[src/rtl/alu_iter.sv]
// alu_iter: registered execute-stage ALU with iterative unsigned multiply/divide.
//
// Single-cycle ops (add/sub/logic/shift/pass) load the output registers on the
// accepting edge. MULU and DIVU with a non-zero divisor take WIDTH iterations
// in the ITER state: shift-add multiply, and restoring division with a WIDTH+1
// bit partial remainder. DIVU by zero finishes in one cycle.
//
// Ports:
//   clk, reset              clock, asynchronous active-high reset
//   flush                   abort the in-flight op / drop an accept this cycle
//   in_valid, in_ready      input handshake (in_ready high only in IDLE)
//   op[3:0], a, b, cfin     operation, operands, carry-in
//   out_valid               one-cycle pulse when the outputs below are new
//   result, result_hi       primary result, high product / remainder
//   cfout, zf, sf, dz       carry/borrow, zero, sign, divide-by-zero flags
//   busy                    multi-cycle op in flight
module alu_iter #(
    parameter int WIDTH = 16
) (
    input  logic             clk,
    input  logic             reset,
    input  logic             flush,
    input  logic             in_valid,
    output logic             in_ready,
    input  logic [3:0]       op,
    input  logic [WIDTH-1:0] a,
    input  logic [WIDTH-1:0] b,
    input  logic             cfin,
    output logic             out_valid,
    output logic [WIDTH-1:0] result,
    output logic [WIDTH-1:0] result_hi,
    output logic             cfout,
    output logic             zf,
    output logic             sf,
    output logic             dz,
    output logic             busy
);
    localparam int SHW = $clog2(WIDTH);

    localparam logic [3:0] OP_ADD   = 4'd0;
    localparam logic [3:0] OP_ADDC  = 4'd1;
    localparam logic [3:0] OP_SUB   = 4'd2;
    localparam logic [3:0] OP_SUBC  = 4'd3;
    localparam logic [3:0] OP_AND   = 4'd4;
    localparam logic [3:0] OP_OR    = 4'd5;
    localparam logic [3:0] OP_XOR   = 4'd6;
    localparam logic [3:0] OP_SHL   = 4'd7;
    localparam logic [3:0] OP_SHR   = 4'd8;
    localparam logic [3:0] OP_SAL   = 4'd9;
    localparam logic [3:0] OP_SAR   = 4'd10;
    localparam logic [3:0] OP_PASSB = 4'd11;
    localparam logic [3:0] OP_MULU  = 4'd12;
    localparam logic [3:0] OP_DIVU  = 4'd13;

    typedef enum logic {IDLE, ITER} state_t;

    state_t state_reg, state_next;

    // Iteration registers. hi_reg is the partial remainder for DIVU (WIDTH+1
    // bits) and the running high product for MULU (bit WIDTH unused there).
    logic             is_div_reg;
    logic [WIDTH:0]   hi_reg;
    logic [WIDTH-1:0] lo_reg;
    logic [WIDTH-1:0] opnd_reg;
    logic [SHW-1:0]   count_reg;

    // Output registers
    logic             out_valid_reg;
    logic [WIDTH-1:0] result_reg;
    logic [WIDTH-1:0] result_hi_reg;
    logic             cfout_reg;
    logic             dz_reg;

    // ------------------------------------------------------------------
    // Single-cycle datapath
    // ------------------------------------------------------------------
    logic [SHW-1:0]   sh;
    logic             add_cin;
    logic             sub_bin;
    logic [WIDTH:0]   add_full;
    logic [WIDTH:0]   sub_full;
    logic [WIDTH:0]   shl_full;
    logic [WIDTH:0]   shr_full;
    logic [WIDTH:0]   sar_full;
    logic signed [WIDTH:0] sar_src;
    logic [WIDTH-1:0] sc_r;
    logic [WIDTH-1:0] sc_rh;
    logic             sc_cf;
    logic             sc_dz;
    logic             is_multi;

    assign sh       = b[SHW-1:0];
    assign add_cin  = (op == OP_ADDC) & cfin;
    assign sub_bin  = (op == OP_SUBC) & cfin;
    assign add_full = {1'b0, a} + {1'b0, b} + {{WIDTH{1'b0}}, add_cin};
    assign sub_full = {1'b0, a} - {1'b0, b} - {{WIDTH{1'b0}}, sub_bin};
    // Left shift: bit WIDTH holds the last bit shifted out.
    assign shl_full = {1'b0, a} << sh;
    // Right shifts: a guard bit below the LSB catches the last bit shifted out.
    assign shr_full = {a, 1'b0} >> sh;
    assign sar_src  = {a, 1'b0};
    assign sar_full = sar_src >>> sh;

    assign is_multi = (op == OP_MULU) || ((op == OP_DIVU) && (b != '0));

    always_comb begin
        sc_r  = a;
        sc_rh = '0;
        sc_cf = cfin;
        sc_dz = 1'b0;
        case (op)
            OP_ADD, OP_ADDC: begin
                sc_r  = add_full[WIDTH-1:0];
                sc_cf = add_full[WIDTH];
            end
            OP_SUB, OP_SUBC: begin
                sc_r  = sub_full[WIDTH-1:0];
                sc_cf = sub_full[WIDTH];
            end
            OP_AND: begin sc_r = a & b; sc_cf = 1'b0; end
            OP_OR:  begin sc_r = a | b; sc_cf = 1'b0; end
            OP_XOR: begin sc_r = a ^ b; sc_cf = 1'b0; end
            OP_SHL, OP_SAL: begin
                sc_r  = shl_full[WIDTH-1:0];
                sc_cf = (sh == '0) ? cfin : shl_full[WIDTH];
            end
            OP_SHR: begin
                sc_r  = shr_full[WIDTH:1];
                sc_cf = (sh == '0) ? cfin : shr_full[0];
            end
            OP_SAR: begin
                sc_r  = sar_full[WIDTH:1];
                sc_cf = (sh == '0) ? cfin : sar_full[0];
            end
            OP_PASSB: sc_r = b;
            OP_DIVU: begin
                // Only reached here with b == 0.
                sc_r  = '1;
                sc_rh = a;
                sc_cf = 1'b0;
                sc_dz = 1'b1;
            end
            default: ;
        endcase
    end

    // ------------------------------------------------------------------
    // Iterative datapath
    // ------------------------------------------------------------------
    logic [WIDTH:0]   mul_sum;
    logic [WIDTH:0]   div_shift;
    logic             div_ge;
    logic [WIDTH:0]   iter_hi_next;
    logic [WIDTH-1:0] iter_lo_next;

    assign mul_sum   = lo_reg[0] ? ({1'b0, hi_reg[WIDTH-1:0]} + {1'b0, opnd_reg})
                                 : {1'b0, hi_reg[WIDTH-1:0]};
    assign div_shift = {hi_reg[WIDTH-1:0], lo_reg[WIDTH-1]};
    assign div_ge    = div_shift >= {1'b0, opnd_reg};

    always_comb begin
        if (is_div_reg) begin
            iter_hi_next = div_ge ? (div_shift - {1'b0, opnd_reg}) : div_shift;
            iter_lo_next = {lo_reg[WIDTH-2:0], div_ge};
        end else begin
            // Product shifts right one place per step; the multiplier drains
            // out of lo_reg as product bits fill in from the top.
            iter_hi_next = {1'b0, mul_sum[WIDTH:1]};
            iter_lo_next = {mul_sum[0], lo_reg[WIDTH-1:1]};
        end
    end

    // ------------------------------------------------------------------
    // FSM
    // ------------------------------------------------------------------
    logic accept;
    logic last;

    always_ff @(posedge clk or posedge reset) begin
        if (reset) state_reg <= IDLE;
        else       state_reg <= state_next;
    end

    always_comb begin
        state_next = state_reg;
        accept     = 1'b0;
        last       = 1'b0;
        in_ready   = 1'b0;
        busy       = 1'b0;
        case (state_reg)
            IDLE: begin
                in_ready = 1'b1;
                if (in_valid && !flush) begin
                    accept = 1'b1;
                    if (is_multi) state_next = ITER;
                end
            end
            ITER: begin
                busy = 1'b1;
                if (flush) begin
                    state_next = IDLE;
                end else if (count_reg == SHW'(WIDTH - 1)) begin
                    last       = 1'b1;
                    state_next = IDLE;
                end
            end
            default: state_next = IDLE;
        endcase
    end

    // Output load mux: a single-cycle accept or the final iteration.
    logic             ld_en;
    logic [WIDTH-1:0] ld_r;
    logic [WIDTH-1:0] ld_rh;
    logic             ld_cf;
    logic             ld_dz;

    always_comb begin
        ld_en = (accept && !is_multi) || last;
        ld_r  = sc_r;
        ld_rh = sc_rh;
        ld_cf = sc_cf;
        ld_dz = sc_dz;
        if (last) begin
            ld_r  = iter_lo_next;
            ld_rh = iter_hi_next[WIDTH-1:0];
            ld_cf = is_div_reg ? 1'b0 : (iter_hi_next[WIDTH-1:0] != '0);
            ld_dz = 1'b0;
        end
    end

    always_ff @(posedge clk or posedge reset) begin
        if (reset) begin
            is_div_reg    <= 1'b0;
            hi_reg        <= '0;
            lo_reg        <= '0;
            opnd_reg      <= '0;
            count_reg     <= '0;
            out_valid_reg <= 1'b0;
            result_reg    <= '0;
            result_hi_reg <= '0;
            cfout_reg     <= 1'b0;
            dz_reg        <= 1'b0;
        end else begin
            out_valid_reg <= 1'b0;
            if (accept && is_multi) begin
                is_div_reg <= (op == OP_DIVU);
                hi_reg     <= '0;
                count_reg  <= '0;
                if (op == OP_DIVU) begin
                    lo_reg   <= a;
                    opnd_reg <= b;
                end else begin
                    lo_reg   <= b;
                    opnd_reg <= a;
                end
            end else if (state_reg == ITER && !flush) begin
                hi_reg    <= iter_hi_next;
                lo_reg    <= iter_lo_next;
                count_reg <= count_reg + SHW'(1);
            end
            if (ld_en) begin
                out_valid_reg <= 1'b1;
                result_reg    <= ld_r;
                result_hi_reg <= ld_rh;
                cfout_reg     <= ld_cf;
                dz_reg        <= ld_dz;
            end
        end
    end

    assign out_valid = out_valid_reg;
    assign result    = result_reg;
    assign result_hi = result_hi_reg;
    assign cfout     = cfout_reg;
    assign dz        = dz_reg;
    // Flags follow the held result, so reset gives zf = 1 and DIVU by zero
    // (result all ones) gives zf = 0, sf = 1.
    assign zf        = (result_reg == '0);
    assign sf        = result_reg[WIDTH-1];

endmodule

[config.mk]
export PLATFORM = ihp-sg13g2
export DESIGN_NAME = alu_iter
export DESIGN_NICKNAME = d
export VERILOG_FILES = /design/src/rtl/alu_iter.sv
export SDC_FILE = /design/constraint.sdc
export NUM_CORES = 1
export LEC_CHECK = 0
export BUFFER_PORTS_ARGS = -buffer_cell sg13g2_buf_1
export CORE_MARGIN = 22
export CORE_UTILIZATION = 55
export CTS_BUF_LIST = sg13g2_buf_4 sg13g2_buf_8
export DETAILED_ROUTE_END_ITERATION = 10
export GPL_TIMING_DRIVEN = 0
export PLACE_DENSITY = 0.76
export SLEW_MARGIN = 20
export SYNTH_ARGS = -nofsm -noshare
export SYNTH_HDL_FRONTEND = slang
export SYNTH_SLANG_ARGS = --single-unit
export TNS_END_PERCENT = 5
[constraint.sdc]
create_clock -name clk -period 2.5 [get_ports clk]
set_clock_uncertainty 0.15 [all_clocks]
set_input_delay 0.5 -clock clk [delete_from_list [all_inputs] [get_ports clk]]
set_output_delay 0.5 -clock clk [all_outputs]
set_load 0.01 [all_outputs]
==> results.yml, run 1 <==
outcome:
  outcome: "finished with violations"
  violations: "fanout limit, setup timing"
grt:
  grt_pass1_wl_um: 97700
  grt_max_degree: 17
  track_usage_pct: 15.8
  antenna_found_initial: 0
  grt_pass1_vias: 13600
  grt-ovfl-total: 0
power_and_ir_drop:
  power_mw: 6.43
  ir_worst_vdd_mv: 6.09
  power_density_nw_per_um2: 287
  power.leakage_nw: 885
synth:
  ys.flop_type: "dfrbpq_1"
  ys_seq_area_share_pct: 22.4
  yosys.cell_types.count: 39
  ys_seq_elements: 89
  yosys_warnings: 1
  syn-num-nets: 1749
  synthesis.area_um2: 19500
  synth_area_per_cell_um2: 11.4
  postSynthCellCount: 1708
drt:
  highest_layer: "Metal5"
  dr.pass1.iters: 6
  metal4_length_um: 8220
  route.final.wire_length_um: 66100
  drt-metal2-wl_um: 25000
  vias: 14500
  dr_wl_metal3_um: 31300
  post_drt_wl_per_cell_um: 33.2
  drt_iter0_drc: 1534
  ant_nets: 0
  route.detailed.drc: 0
  vias_per_cell: 7.27
timing:
  worst_pin_slew_ns: 0.527
  drv_slew: 0
  setup_viol: 5
  finalHoldViolations: 0
  drv_fanout: 1
  slew_headroom_pct: 79.0
  timing.final.ws_setup_ns: -0.211
  rsz0062_at_grt: "true"
  fin_crit_ns: 2.71
  holdWs_ns: 0.166
  fmax_mhz: 369
  fin_crit_sh_pct: 108
floorplanning:
  initial_core_util_pct: 56.0
  die_h_um: 232
  coreArea_um2: 34800
  tap_cells: 0
  dieArea_um2: 53900
  row_count: 49
  pin_count: 80
  die-width_um: 232
worst_setup_path:
  cp-start-kind: "input pin"
  path_class: "input pin to register"
  crit_required_ns: 2.45
  critPathCaptureType: "register"
  path_max_fanout: 8
  critPathArrivalTime_ns: 2.66
  r2r_setup_slack_ns: -0.12
clock_network:
  cts_tree: "built"
  h-tree-depth: 4
  clock_latency_ns: 0.24
  root_buffer: "buf_8"
  clk_pin_slew_ns: 0.03
  cts_buffer_depth: 2
  cts_buffers: 17
  cts.sinks: 89
cells_and_area:
  antenna_cells: 0
  nFillCells: 1923
  fin_cells: 1993
  area_growth_pct: 14.9
  layout_common_cells: "buf_1, o21ai_1, nand2_1"
  layout_commonest_cell: "buf_1"
  drive_gt1_share_pct: 9.18
  fin_util_pct: 64.4
  layout.nets: 2029
hold_path:
  hold_path.class: "register to register"
place:
  port-buffer-count: 53
  hpwl_um: 53500
  gp_congestion: 0.625
  dp.cells: 1905
flow_run:
  max-cap-violations: 0
## logic make-up (layout without fill, tap and decap cells)
logic type | after synthesis | after routing | synth area share, %
compound gates | 556 | 556 | 28.2
buf+inv | 288 | 573 | 11.6
mux | 45 | 45 | 4.29
xor+xnor | 76 | 76 | 5.66
flops | 89 | 89 | 22.4
simple gates | 654 | 654 | 27.8
## report_power, final
group | switching, mW | internal (mW)
Sequential | 0.0934 | 2.33
Combinational | 1.90 | 1.19
Clock | 0.403 | 0.504
Total | 2.40 | 4.03
## worst paths after layout
kind                       cells past startpoint                  start                     end
setup / recovery                              17                   a[4]  result[12]$_DFFE_PP0P_
hold / removal                                 2  lo_reg[3]$_DFFE_PP0P_   lo_reg[3]$_DFFE_PP0P_
setup reg to reg                              18  hi_reg[7]$_DFFE_PP0P_       cfout$_DFFE_PP0P_
hold reg to reg                                2  lo_reg[3]$_DFFE_PP0P_   lo_reg[3]$_DFFE_PP0P_
max in group asynchronous                      7                  reset  hi_reg[14]$_DFFE_PP0P_
min in group asynchronous                      4                  reset   hi_reg[6]$_DFFE_PP0P_
## synthesized netlist by cell type, types with 17 or more instances
master	instances	share of area, %
nand3_1	42	2.0
nand2_1	207	7.7
o21ai_1	239	11
dfrbpq_1	89	22
nor3_1	51	2.4
a22oi_1	66	3.7
xor2_1	17	1.3
mux2_1	44	4.1
a21oi_1	179	8.3
inv_1	88	2.5
xnor2_1	59	4.4
a21o_1	31	2.0
nand2b_1	32	1.5
nor4_1	28	1.6
a221oi_1	36	2.7
buf_1	138	5.1
and2_1	22	1.0
buf_2	36	1.7
nor2_1	198	7.4
buf_4	17	1.3
## worst max-delay path, stage by stage
cell and delay, ns:
buf_4 0.08, buf_2 0.16, nand2_1 0.07, a221oi_1 0.25, o21ai_1 0.12, a22oi_1 0.13, buf_8 0.12, nor4_2 0.06
buf_1 0.10, nor4_2 0.19, a21o_1 0.15, o21ai_1 0.07, xnor2_1 0.13, a221oi_1 0.17, o21ai_1 0.15, o21ai_1 0.13
o21ai_1 0.07
## routing by layer
layer	vias to the layer above	global-route usage, %
Metal1	6496	-
Metal2	6561	33.7
Metal3	1282	27.5
Metal4	142	2.21
Metal5	-	0.620
## area by class of cell
cell class,count,area (um^2),share of cell area (%)
Clock inverter,7,38.1,0.170
Clock buffer,17,401,1.79
Multi-Input combinational cell,1331,13100,58.4
Sequential cell,89,4360,19.5
Buffer,197,1820,8.14
Inverter,90,504,2.25
Timing Repair Buffer,262,2200,9.80
## through the flow
| step | worst slack [ns] | cell area (um^2) | TNS [ns] |
|---|---|---|---|
| finish | -0.211 | 22400 | -0.735 |
| global route | -0.295 | 22400 | -1.68 |
| CTS | -0.125 | 22300 | -0.605 |
| detailed placement | -1.01 | 20900 | -49.40 |
| global placement | -0.680 | 19900 | -78.74 |
| floorplan | -0.0416 | 19500 | -0.0545 |
## repair_timing
item / in CTS / in global routing
setup buffers: 66 / 12
gates resized for setup: 71 / 52
endpoints found under the setup margin: 85 / 62
hold endpoints to repair: 0 / 0
hold buffers: 0 / 0
pin swaps: 33 / 42
Note: power is estimated with default switching activity, not from simulation.
==> inputs of run 2 (changes only) <==
--- a/config.mk
+++ b/config.mk
@@ -5,13 +5,14 @@
 export SDC_FILE = /design/constraint.sdc
 export NUM_CORES = 1
 export LEC_CHECK = 0
+export ABC_AREA = 1
 export BUFFER_PORTS_ARGS = -buffer_cell sg13g2_buf_1
 export CORE_MARGIN = 22
 export CORE_UTILIZATION = 55
 export CTS_BUF_LIST = sg13g2_buf_4 sg13g2_buf_8
 export DETAILED_ROUTE_END_ITERATION = 10
 export GPL_TIMING_DRIVEN = 0
-export PLACE_DENSITY = 0.76
+export PLACE_DENSITY = 0.77
 export SLEW_MARGIN = 20
 export SYNTH_ARGS = -nofsm -noshare
 export SYNTH_HDL_FRONTEND = slang
==> run 2 against run 1 <==
Effect of this change: the flow still finishes with violations (fanout limit, setup timing); critical path depth rose by 21; synthesized cell count fell by 3.2%; sequential share of layout area rose by 0.67 points; combinational power rose by 36%; power rose by 19%; global-route usage fell by 0.31 points; clock power barely moved; core utilization rose by 3.7 points; fmax fell by 15%; die area fell by 7.4%; final cell count rose by 5.1%; largest cell class unchanged.
==> results.yml, run 2 <==
outcome:
  outcome: "finished with violations"
  violations: "fanout limit, setup timing"
place:
  gp_congestion: 0.590
  dpl_worst_slack_ns: -0.834
  hpwl_um: 43800
  dpl_cell_area_um2: 18700
  port-buffer-count: 47
drt:
  post_drt_wl_per_cell_um: 29.0
  metal4_length_um: 10900
  route.detailed.drc: 0
  vias: 14200
  ant_nets: 0
  drt_iter0_drc: 1572
  vias_per_cell: 6.80
  dr_wl_metal3_um: 24900
  drt-metal2-wl_um: 24600
  dr.pass1.iters: 5
  route.final.wire_length_um: 60800
cells_and_area:
  layout_commonest_cell: "buf_1"
  nFillCells: 1678
  layout_common_cells: "buf_1, nand2_1, inv_1"
  fin_util_pct: 68.2
  antenna_cells: 0
  layout.nets: 2130
  drive_gt1_share_pct: 9.55
  final_area_um2: 21700
  area_growth_pct: 22.4
synth:
  yosysTopAreaCell: "dfrbpq_1"
  syn-num-nets: 1695
  postSynthCellCount: 1654
  synth_area_leaders: "dfrbpq_1, nand2_1, o21ai_1"
  synth_most_common_cell: "nand2_1"
  ys_seq_area_share_pct: 24.6
  synth_common_cells: "nand2_1, inv_1, o21ai_1"
  yosys_warnings: 1
  ys_seq_elements: 89
  synth_area_per_cell_um2: 10.7
  synth_top_cell_area_share_pct: 24.6
  ys.flop_type: "dfrbpq_1"
  synthesis.area_um2: 17700
  yosys.cell_types.count: 37
clock_network:
  clock_latency_ns: 0.24
  cts_tree: "built"
  clk_pin_slew_ns: 0.03
  h-tree-depth: 4
  cts_buffer_depth: 2
  holdBufCountCts: 0
  cts_buffers: 17
  root_buffer: "buf_8"
  cts.sinks: 89
worst_setup_path:
  slowest_delay_ns: 0.19
  path_max_fanout: 2
  critPathCaptureType: "register"
  cp_slowest_cell: "dfrbpq_2"
  path_class: "register to register"
  critPathArrivalTime_ns: 3.15
  cp-start-kind: "register"
  cp_common_cell: "buf_1"
  crit_required_ns: 2.47
hold_path:
  hold_path.class: "register to register"
floorplanning:
  initial_core_util_pct: 55.7
  pin_count: 80
  coreArea_um2: 31800
  dieArea_um2: 49900
  die-width_um: 223
  die_h_um: 223
  row_count: 47
  tap_cells: 0
timing:
  setup_viol: 47
  slew_headroom_pct: 85.7
  fin_crit_sh_pct: 128
  worst_pin_slew_ns: 0.360
  fin_crit_ns: 3.19
  fmax_mhz: 314
  drv_slew: 0
  finalHoldViolations: 0
  rsz0062_at_grt: "true"
  timing.final.ws_setup_ns: -0.688
  drv_fanout: 1
grt:
  grt_pass1_vias: 12800
  grt_pass1_wl_um: 89600
  grt-ovfl-total: 0
  grt_max_degree: 17
  antenna_found_initial: 0
  track_usage_pct: 15.5
power_and_ir_drop:
  power.leakage_nw: 747
  p_int_mw: 4.63
  clkPwrFrac_pct: 11.8
  power_density_nw_per_um2: 353
  combPwrFrac_pct: 55.0
  power.net_switching_mw: 3.02
  seqPwrFrac_pct: 33.1
  ir_worst_vdd_mv: 11.0
  swShare_pct: 39.5
flow_run:
  max-cap-violations: 0
## run 2: layer usage
metal	share of wire, %	global-route usage (%)	up-vias
Metal1	-	-	6360
Metal2	40	38.1	6397
Metal3	41	22.6	1429
Metal4	18	3.52	50
Metal5	0.51	0	-
## run 2: critical path: cells and delay by family, from the launching register on
kind	cells	cell delay (ns)
flip-flops	1	0.19
AO/OA/AOI/OAI	3	0.24
buffers and inverters	17	1.18
AND/OR/NAND/NOR	18	1.29
## run 2: final cells by class
class / instances / area (um^2) / share of cell area, %
plain buffers: 114 / 1040 / 4.80
clock buffers: 17 / 401 / 1.85
clock inverters: 7 / 38.1 / 0.176
inverters: 205 / 1170 / 5.41
multi-input cells: 1246 / 11400 / 52.7
flip-flops and latches: 89 / 4370 / 20.1
repair buffers: 416 / 3220 / 14.9
## run 2: worst paths after layout
| check | from | to | slack, ns | cells after the start |
|---|---|---|---|---|
| worst max-delay path | opnd_reg[0]$_DFFE_PP0P_ | cfout$_DFFE_PP0P_ | -0.69 | 38 |
| worst min-delay path | result_hi[8]$_DFFE_PP0P_ | result_hi[8]$_DFFE_PP0P_ | 0.14 | 2 |
| worst max register to register | opnd_reg[0]$_DFFE_PP0P_ | cfout$_DFFE_PP0P_ | -0.69 | 38 |
| worst min register to register | result_hi[8]$_DFFE_PP0P_ | result_hi[8]$_DFFE_PP0P_ | 0.14 | 2 |
| max in group asynchronous | reset | result_hi[12]$_DFFE_PP0P_ | 0.81 | 7 |
| min in group asynchronous | reset | result_hi[14]$_DFFE_PP0P_ | 0.52 | 3 |
## run 2: power groups by stage
stage	combinational, mW	clock (mW)	sequential (mW)
2_1_floorplan	2.13	0	2.52
3_3_place_gp	2.75	0	2.55
3_5_place_dp	2.86	0	2.55
4_1_cts	3.68	0.905	2.53
5_1_grt	4.49	0.959	2.56
6_report	4.21	0.907	2.54
## run 2: kinds of logic after synthesis
family          count (synthesis)  share of synthesized area (%)
xor+xnor                       46                           3.77
buf+inv                       319                           12.2
simple gates                  786                           36.3
compound gates                409                           22.6
flops                          89                           24.6
mux                             5                          0.512
## run 2: per-stage QoR
stage | total power [mW] | instances | setup TNS [ns] | hold WS (ns)
global route | 8.01 | 2094 | -26.49 | 0.153
floorplan | 4.65 | 1654 | -0.452 | 0.131
CTS | 7.11 | 2092 | -5.23 | 0.139
global placement | 5.30 | 1701 | -57.69 | 0.127
detailed placement | 5.41 | 1785 | -19.67 | 0.130
finish | 7.65 | 2094 | -19.85 | 0.139
## run 2: what timing repair did
action | in CTS | in global routing
setup endpoints to repair | 46 | 70
pin swaps | 39 | 32
gates resized for setup | 65 | 52
setup buffers | 287 | 13
==> inputs of run 3 (changes only) <==
--- a/config.mk
+++ b/config.mk
@@ -7,12 +7,14 @@
 export LEC_CHECK = 0
 export ABC_AREA = 1
 export BUFFER_PORTS_ARGS = -buffer_cell sg13g2_buf_1
+export CELL_PAD_IN_SITES_DETAIL_PLACEMENT = 1
+export CELL_PAD_IN_SITES_GLOBAL_PLACEMENT = 1
 export CORE_MARGIN = 22
-export CORE_UTILIZATION = 55
+export CORE_UTILIZATION = 43
 export CTS_BUF_LIST = sg13g2_buf_4 sg13g2_buf_8
+export CTS_CLUSTER_SIZE = 7
 export DETAILED_ROUTE_END_ITERATION = 10
-export GPL_TIMING_DRIVEN = 0
-export PLACE_DENSITY = 0.77
+export PLACE_DENSITY_LB_ADDON = 0.1
 export SLEW_MARGIN = 20
 export SYNTH_ARGS = -nofsm -noshare
 export SYNTH_HDL_FRONTEND = slang
==> run 3 against run 2 <==
Effect of this change: the flow still finishes with violations (fanout limit, setup timing); fmax up 13%; sequential power up 2%; non-clock buffer count up 29; worst setup slack better by 0.36 ns; global-route usage down 1.9 points; routed wire length up 5.5%; final cell count up 1.4%; flip-flop and latch count unchanged; sequential share of layout area down 0.055 points.
==> results.yml, run 3 (synthesis gave the netlist of run 2 again) <==
outcome:
  outcome: "finished with violations"
  violations: "fanout limit, setup timing"
drt:
  ant_nets: 0
  route.final.wire_length_um: 64100
  drt_iter0_drc: 963
  vias_per_cell: 6.33
  vias: 13400
  post_drt_wl_per_cell_um: 30.2
  dr.pass1.iters: 5
  route.detailed.drc: 0
worst_setup_path:
  r2r_setup_slack_ns: -0.32
  critPathArrivalTime_ns: 2.79
  regToRegStartpoint: "opnd_reg[0]$_DFFE_PP0P_"
  critPathCaptureType: "register"
  slowest_delay_ns: 0.18
  path_max_fanout: 8
  cp-start-kind: "register"
  crit_path_start: "opnd_reg[0]$_DFFE_PP0P_"
  ff2ff_path_depth: 29
  cp_slowest_cell: "dfrbpq_1"
  crit_required_ns: 2.47
  cp_common_cell: "nand3_1"
  path_class: "register to register"
power_and_ir_drop:
  seqPwrFrac_pct: 36.3
  swShare_pct: 38.7
  power.leakage_nw: 1010
  power_mw: 7.17
  power_density_nw_per_um2: 330
  clkPwrFrac_pct: 12.6
  p_int_mw: 4.40
  ir_worst_vdd_mv: 11.8
  combPwrFrac_pct: 51.1
  power.net_switching_mw: 2.78
floorplanning:
  initial_core_util_pct: 43.6
  die_h_um: 247
  pin_count: 80
  row_count: 53
  coreArea_um2: 40600
  dieArea_um2: 61000
  tap_cells: 0
  die-width_um: 247
place:
  hpwl_um: 54600
  dp.cells: 2063
  port-buffer-count: 79
  dpl_cell_area_um2: 20800
  gp_congestion: 0.570
hold_path:
  hold_depth: 2
  hold_path.class: "register to register"
  hp-start: "result_hi[12]$_DFFE_PP0P_"
cells_and_area:
  layout.nets: 2159
  layout_common_cells: "buf_1, nand2_1, inv_1"
  antenna_cells: 0
  final_area_um2: 21700
  fin_cells: 2123
  layout_commonest_cell: "buf_1"
  drive_gt1_share_pct: 8.71
  area_growth_pct: 22.7
  nFillCells: 3389
timing:
  setup_viol: 39
  slew_headroom_pct: 84.7
  drv_fanout: 1
  drv_slew: 0
  fin_crit_ns: 2.82
  rsz0062_at_grt: "true"
  fin_crit_sh_pct: 113
  worst_pin_slew_ns: 0.383
  timing.final.ws_setup_ns: -0.323
  fmax_mhz: 354
  finalHoldViolations: 0
grt:
  grt_max_degree: 17
  antenna_found_initial: 0
  grt-ovfl-total: 0
  grt_pass1_wl_um: 94900
  grt_pass1_vias: 13000
  track_usage_pct: 13.6
clock_network:
  clk_pin_slew_ns: 0.03
  clock_latency_ns: 0.24
  cts_buffers: 17
  cts.sinks: 89
  cts_tree: "built"
  root_buffer: "buf_8"
  holdBufCountCts: 0
  cts_buffer_depth: 2
  h-tree-depth: 4
flow_run:
  max-cap-violations: 0
## run 3: layer usage
metal | track usage [%] | wire length, um | vias to the layer above
Metal1 | - | - | 6429
Metal2 | 36.3 | 32900 | 6330
Metal3 | 18.8 | 25100 | 674
Metal4 | 1.60 | 6070 | 8
Metal5 | 0 | 14 | -
## run 3: final timing paths
path                                              to
setup / recovery                   cfout$_DFFE_PP0P_
hold / removal             result_hi[12]$_DFFE_PP0P_
setup reg to reg                   cfout$_DFFE_PP0P_
hold reg to reg            result_hi[12]$_DFFE_PP0P_
max in group asynchronous     result[11]$_DFFE_PP0P_
min in group asynchronous        out_valid$_DFF_PP0_
## run 3: layout make-up
type / count / area (um^2) / area share [%]
multi-input combinational: 1246 / 11400 / 52.3
timing repair buffer: 559 / 4410 / 20.3
sequential: 89 / 4360 / 20.1
inverter: 205 / 1150 / 5.30
clock buffer: 17 / 401 / 1.85
clock inverter: 7 / 38.1 / 0.175
## run 3: worst max-delay path, delay by kind of cell, from the launching register on
kind | cells | cell delay (ns)
compound gates | 2 | 0.20
buf+inv | 3 | 0.23
flops | 1 | 0.18
simple gates | 24 | 1.97
## run 3: power by group through the flow
stage / Sequential, mW / Clock, mW / Combinational [mW]
after global routing: 2.63 / 0.967 / 4.03
after CTS: 2.60 / 0.908 / 3.44
after floorplan: 2.52 / 0 / 2.13
after global placement: 2.60 / 0 / 3.10
final: 2.60 / 0.905 / 3.66
after detailed placement: 2.61 / 0 / 3.20
## run 3: through the flow
stage | utilization [%] | setup TNS (ns) | hold slack (ns) | setup WS, ns
finish | 53.5 | -5.16 | 0.135 | -0.323
global route | 53.5 | -15.79 | 0.162 | -0.622
CTS | 53.1 | -2.76 | 0.140 | -0.227
detailed placement | 51.2 | -8.61 | 0.130 | -0.521
global placement | 51.2 | -4.60 | 0.127 | -0.357
floorplan | - | -0.452 | 0.131 | -0.163
## run 3: timing repair
| action | in CTS | in global routing |
|---|---|---|
| resized for setup | 31 | 33 |
| pin swaps | 15 | 15 |
| endpoints found under the setup margin | 39 | 47 |
| setup buffers | 30 | 9 |
